==> config.mk <==
export PLATFORM = ihp-sg13g2
export DESIGN_NAME = muldiv_unit_flat
export DESIGN_NICKNAME = d
export VERILOG_FILES = /design/src/rtl/muldiv_unit_if.sv /design/src/rtl/muldiv_unit.sv /design/src/flat_wrapper.sv
export SDC_FILE = /design/constraint.sdc
export NUM_CORES = 1
export LEC_CHECK = 0
export ABC_AREA = 1
export BUFFER_PORTS_ARGS = -buffer_cell sg13g2_buf_2
export CELL_PAD_IN_SITES_DETAIL_PLACEMENT = 1
export CELL_PAD_IN_SITES_GLOBAL_PLACEMENT = 1
export CORE_MARGIN = 24
export CORE_UTILIZATION = 46
export CTS_CLUSTER_DIAMETER = 100
export CTS_CLUSTER_SIZE = 7
export DETAILED_ROUTE_END_ITERATION = 8
export HOLD_SLACK_MARGIN = 0.08
export PLACE_DENSITY = 0.81
export SETUP_SLACK_MARGIN = 0.2
export SYNTH_ARGS = -nofsm -noshare
export SYNTH_HDL_FRONTEND = slang
export SYNTH_SLANG_ARGS = --single-unit
export TNS_END_PERCENT = 20
==> constraint.sdc <==
create_clock -name clk -period 5.1 [get_ports clk]
set_input_delay 0.255 -clock clk [delete_from_list [all_inputs] [get_ports clk]]
set_output_delay 0.255 -clock clk [all_outputs]
set_load 0.05 [all_outputs]
==> src/rtl/muldiv_unit_if.sv <==
`default_nettype none
// +----------------------------------------------------------------------------+
// | muldiv_unit_if : command/result bundle between execute stage and muldiv.   |
// | Revision 1.0                                                               |
// +----------------------------------------------------------------------------+
interface muldiv_unit_if #(
  parameter int WIDTH = 32
);
  logic             start;
  logic [1:0]       op;
  logic [WIDTH-1:0] a;
  logic [WIDTH-1:0] b;
  logic             mthi;
  logic             mtlo;
  logic [WIDTH-1:0] wdata;
  logic [WIDTH-1:0] hi;
  logic [WIDTH-1:0] lo;
  logic             busy;
  logic             done;

  modport master (
    output start, op, a, b, mthi, mtlo, wdata,
    input  hi, lo, busy, done
  );

  modport slave (
    input  start, op, a, b, mthi, mtlo, wdata,
    output hi, lo, busy, done
  );
endinterface
`default_nettype wire

==> src/rtl/muldiv_unit.sv <==
`default_nettype none
// +----------------------------------------------------------------------------+
// | muldiv_unit : iterative MULT/MULTU/DIV/DIVU into HI/LO, plus MTHI/MTLO.    |
// | Revision 1.0                                                               |
// +----------------------------------------------------------------------------+
module muldiv_unit #(
  parameter int WIDTH = 32
) (
  input  wire logic    clk,
  input  wire logic    reset,
  muldiv_unit_if.slave bus
);
  localparam int               CNT_W  = $clog2(WIDTH);
  localparam logic [CNT_W-1:0] C_LAST = CNT_W'(WIDTH - 1);

  typedef enum logic [1:0] {
    S_IDLE = 2'd0,
    S_RUN  = 2'd1,
    S_FIX  = 2'd2,
    S_DONE = 2'd3
  } state_t;

  state_t             r_state;
  state_t             w_next;
  logic               r_div;
  logic               r_sa;
  logic               r_sb;
  logic               r_bzero;
  logic [WIDTH-1:0]   r_mag_a;
  logic [WIDTH-1:0]   r_mag_b;
  logic [WIDTH-1:0]   r_hi;
  logic [WIDTH-1:0]   r_lo;
  logic [2*WIDTH-1:0] r_acc;
  logic [CNT_W-1:0]   r_cnt;

  logic               w_idle_like;
  logic               w_accept;
  logic               w_move;
  logic               w_sa;
  logic               w_sb;
  logic [WIDTH-1:0]   w_abs_a;
  logic [WIDTH-1:0]   w_abs_b;
  logic [WIDTH:0]     w_sum;
  logic [2*WIDTH-1:0] w_mul_step;
  logic [WIDTH:0]     w_rem_sh;
  logic               w_ge;
  logic [WIDTH-1:0]   w_diff;
  logic [2*WIDTH-1:0] w_div_step;
  logic [2*WIDTH-1:0] w_prod_fix;
  logic [WIDTH-1:0]   w_quot_fix;
  logic [WIDTH-1:0]   w_rem_fix;

  assign w_idle_like = (r_state == S_IDLE) || (r_state == S_DONE);
  assign w_accept    = w_idle_like && bus.start;
  assign w_move      = w_idle_like && !bus.start;

  // op[0] set means unsigned, so sign flags are forced to zero
  assign w_sa    = ~bus.op[0] & bus.a[WIDTH-1];
  assign w_sb    = ~bus.op[0] & bus.b[WIDTH-1];
  assign w_abs_a = w_sa ? -bus.a : bus.a;
  assign w_abs_b = w_sb ? -bus.b : bus.b;

  // Shift-add: accumulator in the upper half, multiplier consumed from the LSB
  assign w_sum      = {1'b0, r_acc[2*WIDTH-1:WIDTH]} + (r_acc[0] ? {1'b0, r_mag_a} : '0);
  assign w_mul_step = {w_sum, r_acc[WIDTH-1:1]};

  // Restoring division: {rem, quot} shifted left, rem trial-subtracted at WIDTH+1 bits
  assign w_rem_sh   = r_acc[2*WIDTH-1:WIDTH-1];
  assign w_ge       = w_rem_sh >= {1'b0, r_mag_b};
  assign w_diff     = w_rem_sh[WIDTH-1:0] - r_mag_b;
  assign w_div_step = w_ge ? {w_diff, r_acc[WIDTH-2:0], 1'b1}
                           : {w_rem_sh[WIDTH-1:0], r_acc[WIDTH-2:0], 1'b0};

  assign w_prod_fix = (r_sa ^ r_sb) ? -r_acc : r_acc;
  // Divide by zero always reports an all-ones quotient regardless of sign
  assign w_quot_fix = r_bzero ? '1
                    : ((r_sa ^ r_sb) ? -r_acc[WIDTH-1:0] : r_acc[WIDTH-1:0]);
  assign w_rem_fix  = r_sa ? -r_acc[2*WIDTH-1:WIDTH] : r_acc[2*WIDTH-1:WIDTH];

  always_ff @(posedge clk or posedge reset) begin
    if (reset) begin
      r_state <= S_IDLE;
    end else begin
      r_state <= w_next;
    end
  end

  always_comb begin
    w_next = r_state;
    case (r_state)
      S_IDLE:  if (bus.start) w_next = S_RUN;
      S_RUN:   if (r_cnt == C_LAST) w_next = S_FIX;
      S_FIX:   w_next = S_DONE;
      S_DONE:  w_next = bus.start ? S_RUN : S_IDLE;
      default: w_next = S_IDLE;
    endcase
  end

  always_ff @(posedge clk or posedge reset) begin
    if (reset) begin
      r_div   <= 1'b0;
      r_sa    <= 1'b0;
      r_sb    <= 1'b0;
      r_bzero <= 1'b0;
      r_mag_a <= '0;
      r_mag_b <= '0;
      r_acc   <= '0;
      r_cnt   <= '0;
      r_hi    <= '0;
      r_lo    <= '0;
    end else begin
      if (w_accept) begin
        r_div   <= bus.op[1];
        r_sa    <= w_sa;
        r_sb    <= w_sb;
        r_bzero <= (bus.b == '0);
        r_mag_a <= w_abs_a;
        r_mag_b <= w_abs_b;
        r_acc   <= {{WIDTH{1'b0}}, (bus.op[1] ? w_abs_a : w_abs_b)};
        r_cnt   <= '0;
      end else if (w_move) begin
        if (bus.mthi) r_hi <= bus.wdata;
        if (bus.mtlo) r_lo <= bus.wdata;
      end

      if (r_state == S_RUN) begin
        r_acc <= r_div ? w_div_step : w_mul_step;
        r_cnt <= r_cnt + CNT_W'(1);
      end

      if (r_state == S_FIX) begin
        if (r_div) begin
          r_hi <= w_rem_fix;
          r_lo <= w_quot_fix;
        end else begin
          r_hi <= w_prod_fix[2*WIDTH-1:WIDTH];
          r_lo <= w_prod_fix[WIDTH-1:0];
        end
      end
    end
  end

  assign bus.hi   = r_hi;
  assign bus.lo   = r_lo;
  assign bus.busy = (r_state == S_RUN) || (r_state == S_FIX);
  assign bus.done = (r_state == S_DONE);

endmodule
`default_nettype wire
==> src/flat_wrapper.sv <==
// flat-port wrapper written by rule: the top's interface ports become plain ports
module muldiv_unit_flat 
#(
  parameter int WIDTH = 32
)
  (clk, reset, bus_start, bus_op, bus_a, bus_b, bus_mthi, bus_mtlo, bus_wdata, bus_hi, bus_lo, bus_busy, bus_done);
  muldiv_unit_if #(.WIDTH(WIDTH)) bus_i ();
  input  wire logic clk;
  input  wire logic reset;
  input wire logic [$bits(bus_i.start)-1:0] bus_start;
  input wire logic [$bits(bus_i.op)-1:0] bus_op;
  input wire logic [$bits(bus_i.a)-1:0] bus_a;
  input wire logic [$bits(bus_i.b)-1:0] bus_b;
  input wire logic [$bits(bus_i.mthi)-1:0] bus_mthi;
  input wire logic [$bits(bus_i.mtlo)-1:0] bus_mtlo;
  input wire logic [$bits(bus_i.wdata)-1:0] bus_wdata;
  output wire logic [$bits(bus_i.hi)-1:0] bus_hi;
  output wire logic [$bits(bus_i.lo)-1:0] bus_lo;
  output wire logic [$bits(bus_i.busy)-1:0] bus_busy;
  output wire logic [$bits(bus_i.done)-1:0] bus_done;
  assign bus_i.start = bus_start;
  assign bus_i.op = bus_op;
  assign bus_i.a = bus_a;
  assign bus_i.b = bus_b;
  assign bus_i.mthi = bus_mthi;
  assign bus_i.mtlo = bus_mtlo;
  assign bus_i.wdata = bus_wdata;
  assign bus_hi = bus_i.hi;
  assign bus_lo = bus_i.lo;
  assign bus_busy = bus_i.busy;
  assign bus_done = bus_i.done;
  muldiv_unit #(.WIDTH(WIDTH)) u_core (.clk(clk), .reset(reset), .bus(bus_i));
endmodule
# Yosys cells after proc, flatten, opt, wreduce, memory -nomap -nowiden
# Cells that the tools add are included.
classes:
  n_eq_ne: 7
  reduce_logical: 14
  bitwise_logic: 4
  order_cmp: 1
  muxes: 28
  addsub: 8
ops:
  columns: ["operator", "n"]
  rows:
  - ["two-way mux 32 bit", 17]
  - ["two-way mux 64 bit", 5]
  - ["negator 32 bit", 4]
  - ["negator 64 bit", 1]
  - ["adder 32 x 33 -> 33 bit", 1]
  - [">= comparator 33 x 32 -> 1 bit", 1]
  - ["zero test 32 bit", 1]
  - ["subtractor 32 bit", 1]
  - ["two-way mux 5 bit", 2]
  - ["one-hot mux 2 bit (4 select lines)", 1]
  - ["nonzero test 2 bit", 4]
  - ["AND reduction 3 bit", 2]
  - ["adder 5 x 1 -> 5 bit (second input constant)", 1]
  - ["== test 5 bit (second input constant)", 1]
  - ["== test 2 bit (second input constant)", 2]
  - ["two-way mux 2 bit", 2]
  - ["inequality test 2 bit (second input constant)", 2]
  - ["bitwise AND 1 bit", 2]
  - ["== test 2 x 1 -> 1 bit (second input constant)", 1]
  - ["logical AND 1 bit", 2]
  - ["zero test 2 bit", 1]
  - ["logical OR 1 bit", 2]
  - ["inequality test 2 x 1 -> 1 bit (second input constant)", 1]
  - ["AND reduction 2 bit", 1]
  - ["other kinds (4)", 4]
totals:
  output_inout_bits: 66
  register_bits: 203
  wordCells: 73
  in_bits: 103

# Logic depth before layout (Yosys ltp)
logic_depth:
  ltp_word: 6
  depth_mapped: 46

# Worst setup path after synthesis
# OpenSTA, ideal clock, no wires.
synth_timing:
  path_type: "flip-flop to flip-flop"
  start: "reg u_core.r_acc[0]"
  end: "reg u_core.r_hi[29], in the netlist u_core.bus.hi[29]"
  stages_incl_launch_ff: 40
  arrival_ns: 3.209
  setup_slack_ns: 1.772
  setup_time_ns: 0.119
  synth_period_minus_slack_ns: 3.328
  required_time_ns: 4.981
  path_buffers: 2
  path_cell_list: "dfrbpq_1 > buf_16 > nor3_2 > nand2_2 > nor2_2 > nand2_2 > nor2_2 > nand2_2 > nor2_2 > nand3_1 > nor2_2 > nand2_2 > nor2_2 > nand2_2 > nor2_2 > nand2_2 > nor2_2 > nand2_2 > (+4 left out) > nor2_2 > nand3_1 > nor2_2 > nand2_2 > nor3_2 > nor2_2 > a21oi_2 > o21ai_1 > inv_2 > nand2_2 > a21oi_2 > o21ai_1 > buf_4 > a21oi_2 > a21oi_2 > o21ai_1 > a21oi_2 > a21o_1"
synth_between:
  elab_chain_cells: 4
synth_rtl:
  columns: ["element", "line_no", "rtl"]
  rows:
  - ["start: declaration", "muldiv_unit.sv:33", "logic [2*WIDTH-1:0] r_acc;"]
  - ["start signal: assignment", "muldiv_unit.sv:119", "r_acc <= {{WIDTH{1'b0}}, (bus.op[1] ? w_abs_a : w_abs_b)};"]
  - ["start signal: assignment", "muldiv_unit.sv:127", "r_acc <= r_div ? w_div_step : w_mul_step;"]
  - ["negator 64 bit", "muldiv_unit.sv:74", "assign w_prod_fix = (r_sa ^ r_sb) ? -r_acc : r_acc;"]
  - ["two-way mux 64 bit", "muldiv_unit.sv:74", null]
  - ["two-way mux 32 bit", "muldiv_unit.sv:132", "if (r_div) begin"]
  - ["two-way mux 32 bit", "muldiv_unit.sv:131", "if (r_state == S_FIX) begin"]
  - ["end signal: assignment", "muldiv_unit.sv:122", "if (bus.mthi) r_hi <= bus.wdata;"]
  - ["end signal: assignment", "muldiv_unit.sv:133", "r_hi <= w_rem_fix;"]
  - ["end signal: assignment", "muldiv_unit.sv:136", "r_hi <= w_prod_fix[2*WIDTH-1:WIDTH];"]
  - ["end: declaration", "muldiv_unit.sv:31", "logic [WIDTH-1:0] r_hi;"]
# Every way passes these cells.
# A chain may end at the register's enable or synchronous reset.

# Worst setup path in the final report
layout_timing:
  start: "reg u_core.r_acc[2]"
  end: "reg u_core.r_hi[30], in the netlist u_core.bus.hi[30]"
# The elaborated chain is that of the path after synthesis.

==> results.sh <==
export IMPL_finalSetupTns_ns=0
export IMPL_synth_seq_cells=203
export IMPL_worst_slew_pin_slew_ns=0.467
export IMPL_drv_cap=0
export IMPL_worst_setup_path_type="reg2reg"
export IMPL_cts_hold_buffers=0
export IMPL_n_tap_cell=0
export IMPL_drv_slew=0
export IMPL_p_clk_share_pct=15.1
export IMPL_dpl_cell_count=2434
export IMPL_final_common_cell="nand2_1"
export IMPL_power_density_mw_per_mm2=342
export IMPL_portBuffers=168
export IMPL_core_sq_mm=0.0591
export IMPL_fp_row_count=64
export IMPL_antenna_found_initial=0
export IMPL_wl_metal2_um=43300
export IMPL_crit_path_start_kind="flop"
export IMPL_route_metal3_wl_um=31700
export IMPL_cp_slowest_cell="dfrbpq_1"
export IMPL_crit_required_ns=5.26
export IMPL_arrival_ns=4.39
export IMPL_drv_fanout=0
export IMPL_ant_nets=0
export IMPL_irDropWorstVdd_mv=5.67
export IMPL_clk_latency_ns=0.30
export IMPL_utilization_pct=52.2
export IMPL_dp_hpwl_um=65100
export IMPL_combPwrFrac_pct=50.1
export IMPL_skew_ns=0.0125
export IMPL_cts_root_buffer="buf_8"
export IMPL_power_switching_w=0.00457
export IMPL_cp_slowest_stage_delay_ns=0.21
export IMPL_drc=0
export IMPL_syn_to_final_growth_pct=12.3
export IMPL_grt_pass1_vias=16500
export IMPL_ys_flop_type="dfrbpq_1"
export IMPL_metal4_wirelength_um=3940
export IMPL_gp_congestion=0.549
export IMPL_vias_per_cell=6.57
export IMPL_synth_cells=2231
export IMPL_die_h_um=293
export IMPL_fin_nets=2578
export IMPL_rsz0062_at_grt="false"
export IMPL_period_share_pct=82.9
export IMPL_synth_area_sq_mm=0.0275
export IMPL_vias=16300
export IMPL_syn_nets=2334
export IMPL_hold_viol=0
export IMPL_path_clk_slew_ns=0.03
export IMPL_power_share_sequential_pct=34.8
export IMPL_grt_ovfl_total=0
export IMPL_die_area_sq_mm=0.0856
export IMPL_fill_cells=4430
export IMPL_setup_violations=0
export IMPL_stdcell_count=2478
export IMPL_end_kind="flop"
export IMPL_dieWidth_um=293
export IMPL_cp_max_fo=6
export IMPL_ys_warnings_count=1
export IMPL_syn_mean_instance_area_sq_um=12.3
export IMPL_clock_sinks=203
export IMPL_cts_max_path_buffers=3
export IMPL_critPathMostFrequentCell="nor2_2"
export IMPL_p_sw_share_pct=43.4
export IMPL_timing_fmax_mhz=236
export IMPL_p_leak_nw=1650
export IMPL_hold_path_class="in2reg"
export IMPL_antenna_cells=0
export IMPL_synth_cell_types=33
export IMPL_grt_max_degree=9
export IMPL_status="completed"
export IMPL_intPower_w=0.00598
export IMPL_grt_usage_pct=11.9
export IMPL_drive_gt1_share_pct=10.7
export IMPL_drt_first_pass_iters=5
export IMPL_htree_levels=3
export IMPL_mostFrequentLayoutCells="nand2_1 (388), a21oi_1 (298), inv_1 (218)"
export IMPL_cts_setup_buffers=0
export IMPL_drt_iter0_drc=1023
export IMPL_maxSlewHeadroom_pct=81.4
export IMPL_grt_pass1_wl_um=119000
export IMPL_cts_resized=0
export IMPL_seq_area_frac_synth_pct=36.2
export IMPL_finalPower_w=0.0106
export IMPL_cts_tree="built"
export IMPL_wire_per_inst_um=31.9
export IMPL_initial_core_util_pct=46.5
export IMPL_cts_buffers=39
export IMPL_min_period_ns=4.23
export IMPL_wl_um=79000
export IMPL_pin_count=169
## through the flow
stage | area [sq um] | setup slack, ns | hold WS (ns)
after CTS | 30900 | 0.945 | 0.119
after global routing | 30900 | 0.415 | 0.108
after floorplan | 27500 | 1.20 | 0.259
final | 30900 | 0.871 | 0.137
after detailed placement | 29200 | 0.850 | 0.277
after global placement | 29200 | 0.986 | 0.272
## cells by family after synthesis
| logic type | Yosys count | synth area share, % |
|---|---|---|
| simple gates | 890 | 25.9 |
| xor+xnor | 108 | 5.70 |
| compound gates | 645 | 22.9 |
| mux | 8 | 0.528 |
| flops | 203 | 36.2 |
| buf+inv | 377 | 8.85 |
## cells in the mapped netlist, drive strengths merged, types with 2 or more instances
library cell  number  area share, %
nor3              50            1.7
mux2               8           0.53
xnor2             79            4.2
nand4              8           0.32
o21ai            209            6.9
a221oi             3           0.16
nand3            104            3.4
a22oi             52            2.1
nor4               3           0.12
inv              228            4.6
dfrbpq           203             36
and2               3          0.099
a21o              70            3.2
nand2b            47            1.6
nor2             223            6.1
nand3b             9           0.42
a21oi            311             11
or3                2          0.092
xor2              29            1.5
buf              149            4.2
nand2            401             11
nor2b             38            1.3
## worst paths after layout
kind / startpoint / to / slack, ns / cells after the start
max: u_core.r_acc[2] / u_core.bus.hi[30] / 0.87 / 37
min: bus_start / u_core.r_cnt[3] / 0.14 / 2
max reg2reg: u_core.r_acc[2] / u_core.bus.hi[30] / 0.87 / 37
min reg2reg: u_core.r_cnt[3] / u_core.r_cnt[3] / 0.29 / 2
max in group asynchronous: reset / u_core.r_mag_a[15] / 3.54 / 7
min in group asynchronous: reset / u_core.bus.lo[24] / 0.47 / 3
## cell type report
| cell class | instances | area (sq um) | area share, % |
|---|---|---|---|
| clock buffers | 41 | 1660 | 5.39 |
| clock inverters | 3 | 23.6 | 0.0764 |
| inverters | 228 | 1260 | 4.10 |
| multi-input cells | 1651 | 15100 | 49.0 |
| flip-flops and latches | 203 | 9940 | 32.2 |
| repair buffers | 352 | 2860 | 9.26 |
## registers in the layout, summed over array words and instances, names as in the netlist
name,flops
u_core.r_mag_b,32
u_core.r_mag_a,32
u_core.bus.hi,32
u_core.r_cnt,5
u_core.r_sa,1
u_core.r_div,1
u_core.r_state,2
u_core.bus.lo,32
u_core.r_bzero,1
u_core.r_sb,1
u_core.r_acc,64
## power by group through the flow
stage | clock, W | combinational, W | sequential, W
2_1_floorplan | 0 | 0.00347 | 0.00385
3_5_place_dp | 0 | 0.00517 | 0.00368
6_report | 0.00160 | 0.00528 | 0.00367
5_1_grt | 0.00165 | 0.00581 | 0.00373
4_1_cts | 0.00159 | 0.00521 | 0.00367
3_3_place_gp | 0 | 0.00498 | 0.00366
## layer usage
layer,vias to the layer above,track usage (%),part of all wire [%]
Metal5,-,0,0.018
Metal2,7887,31.1,55
Metal3,412,17.0,40
Metal4,3,1.00,5.0
Metal1,7977,-,-
## critical path: cells and delay by family, from the launching register on
kind / cells / cell delay, ns
AO/OA/AOI/OAI: 7 / 0.85
flip-flops: 1 / 0.21
AND/OR/NAND/NOR: 30 / 3.04
(Power assumes the default switching activity.)
